$ cat src/rtl/im_fetch_ctrl_pkg.sv
// Shared fetch definitions: architecture widths, IM geometry, PC step, fetch state codes.
// Latency: n/a (definitions only).
// Backpressure: n/a.
// Ports: none. Macros are guarded so repeated inclusion in one compilation unit is harmless.

`ifndef IM_FETCH_ARCH_DEF
`define IM_FETCH_ARCH_DEF
`define ARCH_WIDTH   32
`define IM_WIDTH     32
`define IM_DEPTH     10
`define IM_SIZE      1024
`define IM_ADDR_BASE 32'h0000_3000
`define PC_STEP      4
`define FS_BOOT      2'd0
`define FS_FETCH     2'd1
`define FS_FAULT     2'd2
`endif

package im_fetch_ctrl_pkg;

    localparam int ARCH_W  = `ARCH_WIDTH;
    localparam int INSTR_W = `IM_WIDTH;

    typedef enum logic [1:0] {
        S_BOOT  = `FS_BOOT,
        S_FETCH = `FS_FETCH,
        S_FAULT = `FS_FAULT
    } fetch_state_t;

    typedef struct packed {
        logic [ARCH_W-1:0]  pc;
        logic [INSTR_W-1:0] instr;
    } fetch_entry_t;

    // Instructions are word aligned; the low two address bits are dropped.
    function automatic logic [ARCH_W-1:0] align_pc(input logic [ARCH_W-1:0] a);
        return a & ~ARCH_W'(3);
    endfunction

endpackage

$ cat src/rtl/im_fetch_ctrl_fetch_buf.sv
// In-order {pc, instr} buffer between IM fetch and decode, with flush.
// Latency: one cycle from push to head (registered, no bypass).
// Backpressure: caller must not push when full; flush overrides push and pop.
// Ports: clk, rst (async high), i_push/i_pop/i_flush controls, i_dat entry in,
//        o_count occupancy, o_head head entry (zero when empty).

module im_fetch_ctrl_fetch_buf
    import im_fetch_ctrl_pkg::*;
#(
    parameter int BUF_DEPTH = 2,
    parameter int PW        = $clog2(BUF_DEPTH),
    parameter int CW        = $clog2(BUF_DEPTH) + 1
) (
    input  logic         clk,
    input  logic         rst,
    input  logic         i_push,
    input  logic         i_pop,
    input  logic         i_flush,
    input  fetch_entry_t i_dat,
    output logic [CW-1:0] o_count,
    output fetch_entry_t o_head
);

    fetch_entry_t  r_mem [BUF_DEPTH];
    logic [PW-1:0] r_wr_ptr;
    logic [PW-1:0] r_rd_ptr;
    logic [CW-1:0] r_count;

    always_ff @(posedge clk or posedge rst) begin
        if (rst) begin
            r_wr_ptr <= '0;
            r_rd_ptr <= '0;
            r_count  <= '0;
        end else if (i_flush) begin
            r_wr_ptr <= '0;
            r_rd_ptr <= '0;
            r_count  <= '0;
        end else begin
            if (i_push) r_wr_ptr <= r_wr_ptr + PW'(1);
            if (i_pop)  r_rd_ptr <= r_rd_ptr + PW'(1);
            if (i_push && !i_pop)      r_count <= r_count + CW'(1);
            else if (i_pop && !i_push) r_count <= r_count - CW'(1);
        end
    end

    // Storage carries no control state, so it needs no reset.
    always_ff @(posedge clk) begin
        if (i_push && !i_flush) r_mem[r_wr_ptr] <= i_dat;
    end

    assign o_count = r_count;
    // Head reads as zero when empty so out_pc/out_instr are clean after reset and flush.
    assign o_head  = (r_count != '0) ? r_mem[r_rd_ptr] : '0;

endmodule

$ cat src/rtl/im_fetch_ctrl.sv
// Instruction-fetch sequencer: owns the PC, reads IM, buffers {pc, instr} for decode.
// Latency: instr at PC X is on out_* one cycle after X is on im_addr; 1 instr/cycle steady state.
// Backpressure: out_ready low fills the buffer, then the PC holds; redirect flushes everything.
// Ports: clk, rst (async high); im_addr/im_dout to the combinational IM; redirect_valid/redirect_pc;
//        out_valid/out_ready/out_instr/out_pc to decode; fault.
// Optional: IM_BOUND_CHECK_EN adds the FAULT state for PCs outside the IM window; otherwise fault=0.

module im_fetch_ctrl
    import im_fetch_ctrl_pkg::*;
#(
    parameter logic [`ARCH_WIDTH-1:0] RESET_PC  = `IM_ADDR_BASE,
    parameter int                     BUF_DEPTH = 2
) (
    input  logic                   clk,
    input  logic                   rst,
    output logic [`ARCH_WIDTH-1:0] im_addr,
    input  logic [`IM_WIDTH-1:0]   im_dout,
    input  logic                   redirect_valid,
    input  logic [`ARCH_WIDTH-1:0] redirect_pc,
    output logic                   out_valid,
    input  logic                   out_ready,
    output logic [`IM_WIDTH-1:0]   out_instr,
    output logic [`ARCH_WIDTH-1:0] out_pc,
    output logic                   fault
);

    localparam int CW = $clog2(BUF_DEPTH) + 1;

    fetch_state_t      r_state;
    fetch_state_t      w_state_nxt;
    logic [ARCH_W-1:0] r_pc;
    logic [ARCH_W-1:0] w_pc_nxt;
    logic              w_push;
    logic              w_pop;
    logic [CW-1:0]     w_count;
    logic              w_not_full;
    fetch_entry_t      w_head;
    fetch_entry_t      w_entry;

`ifdef IM_BOUND_CHECK_EN
    logic [ARCH_W-1:0] w_pc_off;
    logic              w_oob;
    // Unsigned offset compare also catches PCs below the base (they wrap to huge offsets).
    assign w_pc_off = r_pc - `IM_ADDR_BASE;
    assign w_oob    = (w_pc_off >= ARCH_W'(`IM_SIZE * 4));
`endif

    // Fullness uses the registered count only: no push-through-full on a same-cycle pop.
    assign w_not_full = (w_count < CW'(BUF_DEPTH));
    assign w_pop      = out_valid && out_ready && !redirect_valid;
    assign w_entry    = '{pc: r_pc, instr: im_dout};

    always_ff @(posedge clk or posedge rst) begin
        if (rst) r_state <= S_BOOT;
        else     r_state <= w_state_nxt;
    end

    always_comb begin
        w_state_nxt = r_state;
        w_pc_nxt    = r_pc;
        w_push      = 1'b0;
        if (redirect_valid) begin
            w_state_nxt = S_FETCH;
            w_pc_nxt    = align_pc(redirect_pc);
        end else begin
            case (r_state)
                S_BOOT: w_state_nxt = S_FETCH;
                S_FETCH: begin
`ifdef IM_BOUND_CHECK_EN
                    if (w_oob) w_state_nxt = S_FAULT;
                    else
`endif
                    if (w_not_full) begin
                        w_push   = 1'b1;
                        w_pc_nxt = r_pc + ARCH_W'(`PC_STEP);
                    end
                end
`ifdef IM_BOUND_CHECK_EN
                S_FAULT: w_state_nxt = S_FAULT;
`endif
                default: w_state_nxt = S_BOOT;
            endcase
        end
    end

    always_ff @(posedge clk or posedge rst) begin
        if (rst) r_pc <= RESET_PC;
        else     r_pc <= w_pc_nxt;
    end

    im_fetch_ctrl_fetch_buf #(
        .BUF_DEPTH (BUF_DEPTH)
    ) u_fetch_buf (
        .clk     (clk),
        .rst     (rst),
        .i_push  (w_push),
        .i_pop   (w_pop),
        .i_flush (redirect_valid),
        .i_dat   (w_entry),
        .o_count (w_count),
        .o_head  (w_head)
    );

    assign im_addr   = r_pc;
    assign out_valid = (w_count != '0);
    assign out_instr = w_head.instr;
    assign out_pc    = w_head.pc;

`ifdef IM_BOUND_CHECK_EN
    assign fault = (r_state == S_FAULT);
`else
    assign fault = 1'b0;
`endif

endmodule

$ cat config.mk
export PLATFORM = asap7
export DESIGN_NAME = im_fetch_ctrl
export DESIGN_NICKNAME = d
export VERILOG_FILES = /design/src/rtl/im_fetch_ctrl_pkg.sv /design/src/rtl/im_fetch_ctrl_fetch_buf.sv /design/src/rtl/im_fetch_ctrl.sv
export SDC_FILE = /design/constraint.sdc
export NUM_CORES = 1
export LEC_CHECK = 0
export ABC_CLOCK_PERIOD_IN_PS = 870
export BUFFER_PORTS_ARGS = -buffer_cell BUFx2_ASAP7_75t_R
export CAP_MARGIN = 40
export CORE_AREA = 1.5 1.5 18.8 12.2
export CORNER = TC
export CTS_BUF_LIST = BUFx4_ASAP7_75t_R BUFx8_ASAP7_75t_R
export DETAILED_ROUTE_END_ITERATION = 6
export DIE_AREA = 0 0 20.3 13.7
export GPL_TIMING_DRIVEN = 1
export PLACE_DENSITY = 0.95
export SLEW_MARGIN = 5
export SYNTH_ARGS = -nofsm -noshare
export SYNTH_HDL_FRONTEND = slang
export SYNTH_SLANG_ARGS = --single-unit
$ cat constraint.sdc
# times in ps, capacitances in fF
create_clock -name clk -period 870 [get_ports clk]
set_input_delay 174 -clock clk [delete_from_list [all_inputs] [get_ports clk]]
set_output_delay 174 -clock clk [all_outputs]
set_load 1 [all_outputs]
# == Yosys cells after proc, flatten, opt, wreduce, memory -nomap -nowiden ==
# Memory sizes are Yosys's and may differ from the RTL's.
# Index checks and enable logic that the tools add are counted.
# totals
ff_bits,38
ram_bits,128
input_bits,68
out_inout_bits,98
n_memories,1
# mem_list
name,words,width,rd,rd_ports_with_merged_regs,wr,line_no,source
u_fetch_buf.r_mem,2,64,1,0,1,im_fetch_ctrl_fetch_buf.sv:24,fetch_entry_t r_mem [BUF_DEPTH];
# op_classes
n_addsub,5
order_cmp,1
n_eq_ne,2
n_mux,18
reduce_logical,16
# op_table
cell,n
$mux W32,3
$mux W64,1
$add A32 B3 Y32 const B,1
$reduce_bool A2 Y1,5
$mux W1,9
$mux W2,4
$logic_and A1 B1 Y1,5
$pmux W2 S2,1
$logic_not A1 Y1,3
$reduce_bool A3 Y1,1
$add A1 B1 Y1 const B,2
$add A2 B1 Y2 const B,1
$eq A2 B1 Y1 const B,1
$logic_not A2 Y1,1
$lt A2 B2 Y1 const B,1
$ne A2 B2 Y1 const B,1
$reduce_and A2 Y1,1
$sub A2 B1 Y2 const B,1

# == Logic depth before layout (Yosys ltp) ==
# Gate-level depths: netlist of run 1.
# logic_depth
ltp_word,9
ltp_mapped,8
ltp_nobuf,5

# == Modules after synthesis ==
# Synthesis of run 1 repeated with hierarchy kept, for this count alone.
# unflattened
hier_cells,885
area_unflattened_um2,118.958
# by_module_without_submodules
mod,instances,cells_each,area_each_um2,seq_area_each_um2
im_fetch_ctrl_fetch_buf,1,653,87.334,38.841
im_fetch_ctrl,1,232,31.624,11.751

# == Worst setup path before layout of run 1 ==
# OpenSTA, ideal clock, no wires.
# synth_timing
path_type,input port to flip-flop
start,input redirect_valid
end,memory u_fetch_buf.r_mem[1][12] in the netlist's numbering
setup_time_ps,20.0
arrival_ps,358.0
required_time_ps,850.0
setup_slack_ps,491.9
cell_stages,7
n_path_buf,3
path_cell_list,BUFx2 INVx1 AND4x1 BUFx2 BUFx2 AND2x2 AO21x1
# synth_between
elab_chain_cells,4
elab_cells_between_ends,5
classes_between,mux: 3; reduce/logical: 2
# synth_rtl
element,line_no,source
"start, declared",im_fetch_ctrl.sv:18,"input logic redirect_valid,"
$mux W1 / $logic_not A1 Y1 (equally long branches),"im_fetch_ctrl.sv:62, im_fetch_ctrl_fetch_buf.sv:48",
$logic_and A1 B1 Y1 (*),im_fetch_ctrl_fetch_buf.sv:48,if (i_push && !i_flush) r_mem[r_wr_ptr] <= i_dat;
$mux W1 (*),im_fetch_ctrl_fetch_buf.sv:48,
$mux W1 (not written as such) (*),im_fetch_ctrl_fetch_buf.sv:48,
"end, declared",im_fetch_ctrl_fetch_buf.sv:24,
# Every way passes the cells marked *; elsewhere a longest branch is shown, timed or not.

# == Worst setup path after layout of run 1 ==
# layout_timing
start,register u_fetch_buf.r_count[1] (netlist: u_fetch_buf.o_count[1])
end,output out_instr[4]
# layout_between
elab_chain_cells,2
# layout_rtl
element,line_no,source
"start, declared",im_fetch_ctrl_fetch_buf.sv:27,logic [CW-1:0] r_count;
"start signal, assigned",im_fetch_ctrl_fetch_buf.sv:41,if (i_push && !i_pop) r_count <= r_count + CW'(1);
"start signal, assigned",im_fetch_ctrl_fetch_buf.sv:42,else if (i_pop && !i_push) r_count <= r_count - CW'(1);
$reduce_bool A2 Y1,im_fetch_ctrl_fetch_buf.sv:53,assign o_head = (r_count != '0) ? r_mem[r_rd_ptr] : '0;
$mux W64,im_fetch_ctrl_fetch_buf.sv:53,
"end, declared",im_fetch_ctrl.sv:22,"output logic [`IM_WIDTH-1:0] out_instr,"
# Every way passes these cells.

==> results of run 1 <==
-- Yosys cell counts (10+ instances only) --
master and n:
NAND2x1 127, DFFHQNx1 124, INVx1 97, AO21x1 90, BUFx2 63, OA211x2 63
OA21x2 63, AND2x2 59, DFFASRHQNx1 35, NOR2x1 35, OR3x1 17, OR4x1 15
XNOR2x2 12, XNOR2x1 10
-- final timing paths --
kind                                       endpoint  slack, ps  cells past startpoint
min in group asynchronous               im_addr[10]        134                      3
hold reg to reg            u_fetch_buf.r_mem[1][20]         65                      2
setup / recovery                       out_instr[4]        297                      4
setup reg to reg           u_fetch_buf.r_mem[0][60]        429                      5
hold / removal             u_fetch_buf.r_mem[1][20]         65                      2
max in group asynchronous               im_addr[12]        673                      3
-- per-layer routing --
layer,up-vias,global-route usage
M7,-,0
M1,3021,-
M3,594,0.1740
M6,0,0
M2,4132,0.2270
M5,0,0.03107
M4,113,0.04240
-- worst max-delay path, stage by stage, from the launching register on --
cell and delay (ps):
DFFASRHQNx1 83, NAND2x1 80, BUFx3 71, OA211x2 44
BUFx2 21
-- cell type report --
cell class	count	area [sq um]
fill	913	55.29
multi-input combinational	524	51.25
sequential	159	49.43
timing repair buffer	168	12.68
inverter	97	4.243
clock buffer	18	3.076
tap	78	2.274
clock inverter	14	1.925
tie	41	1.793
-- cells in the final DEF, fill, tap and decap left out, drive strengths merged, types with 18 or more instances in the layout --
master,n
AO21,93
TIEHI,36
AND2,59
INV,108
NAND2,127
OA21,63
NOR2,35
DFFHQN,124
BUF,186
XNOR2,22
OA211,63
DFFASRHQN,35
OR3,18
-- power by group through the flow --
stage	registers [mW]	clock network, mW	logic, mW
finish	0.322	0.163	0.168
detailed placement	0.330	0	0.168
global placement	0.328	0	0.164
global route	0.325	0.171	0.178
floorplan	0.326	0	0.137
CTS	0.323	0.164	0.169
-- registers in the layout, indices dropped and copies added (netlist names) --
| signal | count |
|---|---|
| im_addr | 30 |
| u_fetch_buf.r_mem | 124 |
| u_fetch_buf.r_rd_ptr | 1 |
| u_fetch_buf.o_count | 2 |
| u_fetch_buf.r_wr_ptr | 1 |
| r_state | 1 |
-- logic make-up after synthesis --
| logic type | after synthesis |
|---|---|
| compound gates | 229 |
| flops | 159 |
| xor+xnor | 23 |
| other cells | 2 |
| buf+inv | 161 |
| simple gates | 272 |
-- metrics by stage --
step	instance area, sq um	utilization	power, mW	setup slack (ps)	cells
6_report	126.7	0.6962	0.6541	297.3	1099
5_1_grt	126.7	0.6962	0.6740	278.0	1099
2_1_floorplan	111.5	-	0.4629	491.9	885
3_3_place_gp	121.3	0.6669	0.4923	288.5	1066
3_5_place_dp	121.7	0.6687	0.4977	296.2	1067
4_1_cts	126.7	0.6962	0.6558	300.7	1099
==> flow_summary.ini, run 1 <==
[clock_tree]
cts.repair.resized = 0
cts_made_buffers = 17
cts_root_buffer = BUFx4
clk_pin_slew_ps = 18
cts.htree.levels = 4
ctsHoldBuffers = 0
cts_buffer_depth = 2
clock_sinks = 159
cts_tree = done
clkLatencyLatePin_ps = 80
cts_setup_buffers = 0

[critical_path]
crit_fanout = 43
path_class = flip-flop to primary output
crit_start = u_fetch_buf.o_count[1]
cp.arrival_ps = 399
endpoint_kind = primary output
timing.rr.start = r_state[0]
crit_required_ps = 696
cp-start-kind = flip-flop

[floorplanning]
rows = 39
core-area_sq_um = 182.0
die_area_sq_um = 278.1
io-pin-count = 166
die_width_microns = 20.30
initial_core_util = 0.6031
die_h_microns = 13.70

[power]
intPower_uw = 459.8
power.leakage_nw = 102.3
switchingPower_uw = 194.2
netSwitchingFraction = 0.2969
p_comb_frac = 0.257
cellPowerDensity_mw_per_mm2 = 5164
peakVddDrop_uv = 1725
power.share.clock = 0.250
seq_power_share = 0.493

[drt]
m4_wirelength_microns = 330
highest-signal-layer = M5
avgRoutedWirePerCell_microns = 2.026
drcViolationCount = 0
drtPass1Iterations = 4
wl_microns = 2227
route.layer.m2.wl_microns = 830
viasPerCell = 7.152
drt_iter0_drc = 185
wl_m3_microns = 976
num_vias = 7860
postRouteAntennaNets = 0

[sta]
holdWs_ps = 65.07
rsz0062_at_grt = false
layout_worst_path_cycle_share = 0.6583
tns_ps = 0
finalHoldViolCount = 0
timing.slew.headroom = 0.2361
setup_violations = 0
fmax_mhz = 1746
maxSlewViolCount = 0
skew_ps = 5.851
tightest_slew_ps = 244.4
min_period_ps = 572.7

[logic_synthesis]
yosysUniqueCellTypes = 28
syn_area_per_cell_sq_um = 0.1297
synth_adder_area_share = 0
yosysTopAreaCellShare = 0.3295
ys_seq_elements = 159
syn_area_sq_um = 109.7
synthArstFlopShare = 0.2201
synth_simple_gate_area_frac = 0.2211
ys.flop_type = DFFHQNx1
synth_comb_area_leader = simple AND/OR/NAND/NOR gates
seq_area_frac_synth = 0.4504
synth.area.top_cells = DFFHQNx1, DFFASRHQNx1, NAND2x1
synth_xor_area_frac = 0.03494
synth_compound_area_frac = 0.2110
syn_inst = 846
synth_area_leader_cell = DFFHQNx1
synth_warnings = 1

[outcome]
status = finished clean

[placed_design]
gp_congestion = 0.5455
hpwl_microns = 1620
io_buffers = 158

[flow_run]
maxCapViolCount = 0

[global_route]
track_usage = 0.09612
grt_pass1_wl_microns = 3483
grt_overflow = 0
first_global_vias = 7082
grt_max_degree = 89

[finish]
synthToLayoutAreaGrowth_pct = 15.42
final_nets = 1076
antenna_cells = 0
layout-drive-gt1-share = 0.3996

[worst_hold_path]
hold_start = u_fetch_buf.r_mem[1][20]
hold_class = flip-flop to flip-flop
Power figures use the tool's default switching activity.
==> run 2, diff against run 1 <==
--- a/config.mk
+++ b/config.mk
@@ -5,16 +5,16 @@
 export SDC_FILE = /design/constraint.sdc
 export NUM_CORES = 1
 export LEC_CHECK = 0
-export ABC_CLOCK_PERIOD_IN_PS = 870
+export ABC_CLOCK_PERIOD_IN_PS = 470
 export BUFFER_PORTS_ARGS = -buffer_cell BUFx2_ASAP7_75t_R
 export CAP_MARGIN = 40
-export CORE_AREA = 1.5 1.5 18.8 12.2
+export CORE_AREA = 1.5 1.5 20.4 13.1
 export CORNER = TC
 export CTS_BUF_LIST = BUFx4_ASAP7_75t_R BUFx8_ASAP7_75t_R
 export DETAILED_ROUTE_END_ITERATION = 6
-export DIE_AREA = 0 0 20.3 13.7
+export DIE_AREA = 0 0 21.9 14.6
 export GPL_TIMING_DRIVEN = 1
-export PLACE_DENSITY = 0.95
+export PLACE_DENSITY = 0.88
 export SLEW_MARGIN = 5
 export SYNTH_ARGS = -nofsm -noshare
 export SYNTH_HDL_FRONTEND = slang
==> constraint.sdc (replaced) <==
# times in ps, capacitances in fF
create_clock -name clk -period 470 [get_ports clk]
set_input_delay 94 -clock clk [delete_from_list [all_inputs] [get_ports clk]]
set_output_delay 94 -clock clk [all_outputs]
set_load 1 [all_outputs]
==> flow_summary.ini, run 2 (same netlist as run 1, synthesis figures left out) <==
[critical_path]
cp-start-kind = flip-flop
crit_path_max_incr_delay_ps = 83
critPathBufInv = 2
slowest_stage = DFFASRHQNx1
crit_fanout = 29
crit_required_ps = 376
critPathTopFamily = flip-flops
cp.arrival_ps = 333
path_class = flip-flop to primary output
cp_cell_sequence = NAND2x1 -> BUFx3 -> OA211x2 -> BUFx2
endpoint_kind = primary output

[clock_tree]
cts_tree = done
cts.htree.levels = 4
clock_sinks = 159
clk_pin_slew_ps = 17
cts_setup_buffers = 0
cts_root_buffer = BUFx4
ctsHoldBuffers = 0
cts_made_buffers = 17
clkLatencyLatePin_ps = 81
cts.repair.resized = 0
cts_buffer_depth = 2

[sta]
skew_ps = 5.815
finalHoldViolCount = 0
tightest_slew_ps = 190.5
layout_worst_path_cycle_share = 0.9078
min_period_ps = 426.7
timing.slew.headroom = 0.4045
rsz0062_at_grt = false
fmax_mhz = 2344
fin_ws_ps = 43.33
setup_violations = 0
maxSlewViolCount = 0
tns_ps = 0

[drt]
postRouteAntennaNets = 0
wl_microns = 2281
avgRoutedWirePerCell_microns = 2.059
viasPerCell = 7.053
drt_iter0_drc = 152
drcViolationCount = 0
drtPass1Iterations = 3
num_vias = 7815

[placed_design]
hpwl_microns = 1626
gp_congestion = 0.5509
io_buffers = 158
dp_slack_ps = 124.6

[finish]
final_nets = 1080
regMostFlops = u_fetch_buf.r_mem
final_cell_mix = BUFx2, NAND2x1, DFFHQNx1
largest_reg_flops = 124
final_common_cell = BUFx2
layout-drive-gt1-share = 0.4014
antenna_cells = 0
synthToLayoutAreaGrowth_pct = 14.99

[floorplanning]
core-area_sq_um = 213.7
rows = 42
initial_core_util = 0.5135
die_width_microns = 21.90
io-pin-count = 166
die_h_microns = 14.60
die_area_sq_um = 319.7

[global_route]
grt_pass1_wl_microns = 3571
first_global_vias = 7163
track_usage = 0.08677
grt_overflow = 0
grt_max_degree = 97

[power]
peakVddDrop_uv = 3903
cellPowerDensity_mw_per_mm2 = 9515
power.leakage_nw = 102.1

[worst_hold_path]
hold_class = input port to flip-flop

[flow_run]
maxCapViolCount = 0

[outcome]
status = finished clean
[run 2: cell count changes in the layout (fill, tap and decap cells not counted)]
| cell | delta |
|---|---|
| BUFx6f | +1 |
| BUFx4 | +3 |
| INVx5 | -4 |
| BUFx16f | -1 |
| INVx4 | -1 |
| INVx6 | +1 |
| BUFx3 | +4 |
| CKINVDCx5p33 | -3 |
| INVx2 | +1 |
| INVx3 | +2 |
[run 2: stage by stage]
stage	std cells	instance area (sq um)	hold slack, ps	utilization	power, mW
2_1_floorplan	885	111.5	63.34	-	0.8567
3_3_place_gp	1077	122.0	64.52	0.5710	0.9133
3_5_place_dp	1077	122.0	64.51	0.5710	0.9200
4_1_cts	1108	126.2	31.01	0.5905	1.207
5_1_grt	1108	126.2	27.86	0.5905	1.239
6_report	1108	126.2	34.71	0.5905	1.201
[run 2: cell type report]
class | instances | area, sq um
fill | 1121 | 87.52
inverter | 97 | 4.243
timing repair buffer | 172 | 12.86
tie | 41 | 1.793
multi-input combinational | 524 | 51.25
clock inverter | 10 | 0.7873
clock buffer | 21 | 3.383
sequential | 159 | 49.43
tap | 84 | 2.449
[run 2: metal layers]
layer | wire [microns] | track usage
M2 | 880 | 0.2000
M7 | 0 | 0
M5 | 109 | 0.02880
M3 | 994 | 0.1583
M6 | 0 | 0
M4 | 297 | 0.03964
[run 2: report_power, final]
group | leakage (nW) | internal [mW] | switching (mW)
Combinational | 62.3 | 0.170 | 0.140
Sequential | 34.4 | 0.540 | 0.0573
Clock | 5.41 | 0.145 | 0.148
[run 2: worst paths after layout]
path,from,end,slack [ps],cells after the start
hold / removal,redirect_pc[3],im_addr[3],35,2
setup reg to reg,im_addr[5],im_addr[30],126,5
hold reg to reg,u_fetch_buf.r_mem[1][22],u_fetch_buf.r_mem[1][22],65,2
max in group asynchronous,rst,im_addr[16],301,3
min in group asynchronous,rst,im_addr[21],58,2
setup / recovery,u_fetch_buf.o_count[1],out_instr[17],43,4
==> run 3, diff against run 2 <==
--- a/config.mk
+++ b/config.mk
@@ -8,14 +8,16 @@
 export ABC_CLOCK_PERIOD_IN_PS = 470
 export BUFFER_PORTS_ARGS = -buffer_cell BUFx2_ASAP7_75t_R
 export CAP_MARGIN = 40
-export CORE_AREA = 1.5 1.5 20.4 13.1
+export CORE_AREA = 1.5 1.5 21 13.5
 export CORNER = TC
 export CTS_BUF_LIST = BUFx4_ASAP7_75t_R BUFx8_ASAP7_75t_R
 export DETAILED_ROUTE_END_ITERATION = 6
-export DIE_AREA = 0 0 21.9 14.6
+export DIE_AREA = 0 0 22.5 15
 export GPL_TIMING_DRIVEN = 1
 export PLACE_DENSITY = 0.88
 export SLEW_MARGIN = 5
 export SYNTH_ARGS = -nofsm -noshare
 export SYNTH_HDL_FRONTEND = slang
+export SYNTH_HIERARCHICAL = 1
+export SYNTH_MINIMUM_KEEP_SIZE = 0
 export SYNTH_SLANG_ARGS = --single-unit
==> flow_summary.ini, run 3 <==
[sta]
rsz0062_at_grt = false
tns_ps = 0
timing.slew.headroom = 0.4336
maxSlewViolCount = 0
layout_worst_path_cycle_share = 0.9261
holdWs_ps = 15.44
skew_ps = 5.644
finalHoldViolCount = 0
min_period_ps = 435.3
tightest_slew_ps = 181.3
setup_violations = 0
fmax_mhz = 2297

[floorplanning]
io-pin-count = 166
rows = 44
die_width_microns = 22.50
die_h_microns = 15
die_area_sq_um = 337.5
initial_core_util = 0.5151
core-area_sq_um = 230.9

[critical_path]
rr_endpoint = u_fetch_buf/r_mem[1][39]
timing.rr.start = u_fetch_buf/o_count[1]
crit_path_max_incr_delay_ps = 75
endpoint_kind = primary output
crit_fanout = 64
cp-start-kind = flip-flop
critPathTopFamily = compound AO/OA/AOI/OAI gates
path_class = flip-flop to primary output
cp_cell_sequence = NAND2x1 -> BUFx3 -> OA211x2 -> BUFx2
slowest_stage = OA211x2
critPathBufInv = 2
crit_required_ps = 376
r2r_cells = 7
cp.arrival_ps = 341
regToRegSetupSlack_ps = 109

[logic_synthesis]
synth_simple_gate_area_frac = 0.2238
yosysTopAreaCellShare = 0.3138
yosysUniqueCellTypes = 33
synth_area_leader_cell = DFFHQNx1
synth_warnings = 33
syn_inst = 885
seq_area_frac_synth = 0.4253
synth_comb_area_leader = compound AO/OA/AOI/OAI gates
syn_area_sq_um = 119.0
synth_adder_area_share = 0
synth.area.top_cells = DFFHQNx1, DFFASRHQNx1, NOR2x1
syn_area_per_cell_sq_um = 0.1344
ys_seq_elements = 163
synth_compound_area_frac = 0.2269
synth_xor_area_frac = 0.01618
synth_commonest_cells = NOR2x1, DFFHQNx1, INVx1, AO21x2
yosysMostFrequentCell = NOR2x1
ys.flop_type = DFFHQNx1
synthArstFlopShare = 0.2147

[clock_tree]
clkLatencyLatePin_ps = 82
cts.repair.resized = 0
clk_pin_slew_ps = 19
cts_made_buffers = 17
cts_root_buffer = BUFx4
clock_sinks = 163
cts_buffer_depth = 2
cts_tree = done
cts.htree.levels = 4
cts_setup_buffers = 0
ctsHoldBuffers = 0

[placed_design]
hpwl_microns = 1751
io_buffers = 160
gp_congestion = 0.5688
placed_cell_area_sq_um = 128.8
dp_cells = 1123

[power]
seq_power_share = 0.486
power.leakage_nw = 104.2
netSwitchingFraction = 0.3037
power.share.clock = 0.203
p_comb_frac = 0.311
peakVddDrop_uv = 2870
intPower_mw = 1.036
cellPowerDensity_mw_per_mm2 = 11180
switchingPower_uw = 451.8

[flow_run]
maxCapViolCount = 0

[drt]
num_vias = 8166
drcViolationCount = 0
wl_microns = 2428
avgRoutedWirePerCell_microns = 2.102
viasPerCell = 7.070
drtPass1Iterations = 5
postRouteAntennaNets = 0
drt_iter0_drc = 330

[outcome]
status = finished clean

[finish]
final_cell_mix = BUFx2, NOR2x1, DFFHQNx1
multi_input_area_sq_um = 55.54
synthToLayoutAreaGrowth_pct = 11.89
regMostFlops = u_fetch_buf/r_mem
final_cells = 1155
largest_reg_flops = 128
final_common_cell = BUFx2
fin_area_sq_um = 133.1
fillers = 1142
fin_util = 0.5763
regArea_sq_um = 50.59
final_nets = 1122
antenna_cells = 0
layout-drive-gt1-share = 0.3993

[global_route]
grt_pass1_wl_microns = 3807
grt_overflow = 0
first_global_vias = 7514
grt_max_degree = 71
track_usage = 0.08717

[worst_hold_path]
hold_class = input port to asynchronous set/reset pin
[run 3: cell count changes in the layout (fill, tap and decap cells not counted), moves of 7 or more]
| cell | previous run | this run |
|---|---|---|
| AO21x2 | 3 | 86 |
| NOR2x1 | 35 | 132 |
| AND2x2 | 59 | 23 |
| AO31x2 | 0 | 7 |
| XNOR2x1 | 10 | 0 |
| AO21x1 | 90 | 53 |
| INVx1 | 97 | 104 |
| NAND2x1 | 127 | 70 |
| OA21x2 | 63 | 6 |
| OA211x2 | 63 | 70 |
[run 3: how the worst max path moves through the flow]
stage	start	endpoint	slack, ps	cells after the start
floorplan	redirect_valid	u_fetch_buf/o_count[0]	145	7
global placement	redirect_valid	u_fetch_buf/r_mem[0][2]	115	5
detailed placement	redirect_valid	u_fetch_buf/r_mem[0][2]	114	5
CTS	u_fetch_buf/r_rd_ptr	out_pc[0]	41	5
global route	u_fetch_buf/o_count[0]	out_pc[13]	22	4
finish	u_fetch_buf/o_count[0]	out_pc[13]	35	4
[run 3: power by group through the flow]
stage               sequential [mW]  combinational [mW]  clock, mW
finish                        0.724               0.462      0.302
global route                  0.731               0.489      0.318
CTS                           0.724               0.464      0.305
detailed placement            0.737               0.461          0
global placement              0.734               0.454          0
floorplan                     0.727               0.388          0
[run 3: cell families (layout without fill, tap and decap cells)]
logic type / Yosys count / after routing
flops: 163 / 163
simple gates: 293 / 293
compound gates: 244 / 244
xor+xnor: 12 / 12
buf+inv: 170 / 312
other cells: 3 / 43
[run 3: per-layer routing]
metal / routed length (microns) / GRT usage / part of all wire
M7: 0 / 0 / 0
M6: 0 / 0 / 0
M5: 96 / 0.02811 / 0.040
M4: 292 / 0.03550 / 0.12
M3: 1037 / 0.1495 / 0.43
M2: 1001 / 0.2163 / 0.41
[run 3: cell type report]
cell class	instances	share of cell area
multi-input combinational	549	0.4172
sequential	163	0.3801
timing repair buffer	175	0.1023
inverter	105	0.03472
clock buffer	19	0.02443
tap	88	0.01928
tie	43	0.01413
clock inverter	13	0.007777
[run 3: metrics by stage]
| stage | total power, mW | setup slack [ps] |
|---|---|---|
| after floorplan | 1.115 | 144.9 |
| after global placement | 1.189 | 114.9 |
| after detailed placement | 1.198 | 114.3 |
| after CTS | 1.493 | 40.85 |
| after global routing | 1.539 | 22.14 |
| final | 1.488 | 34.74 |
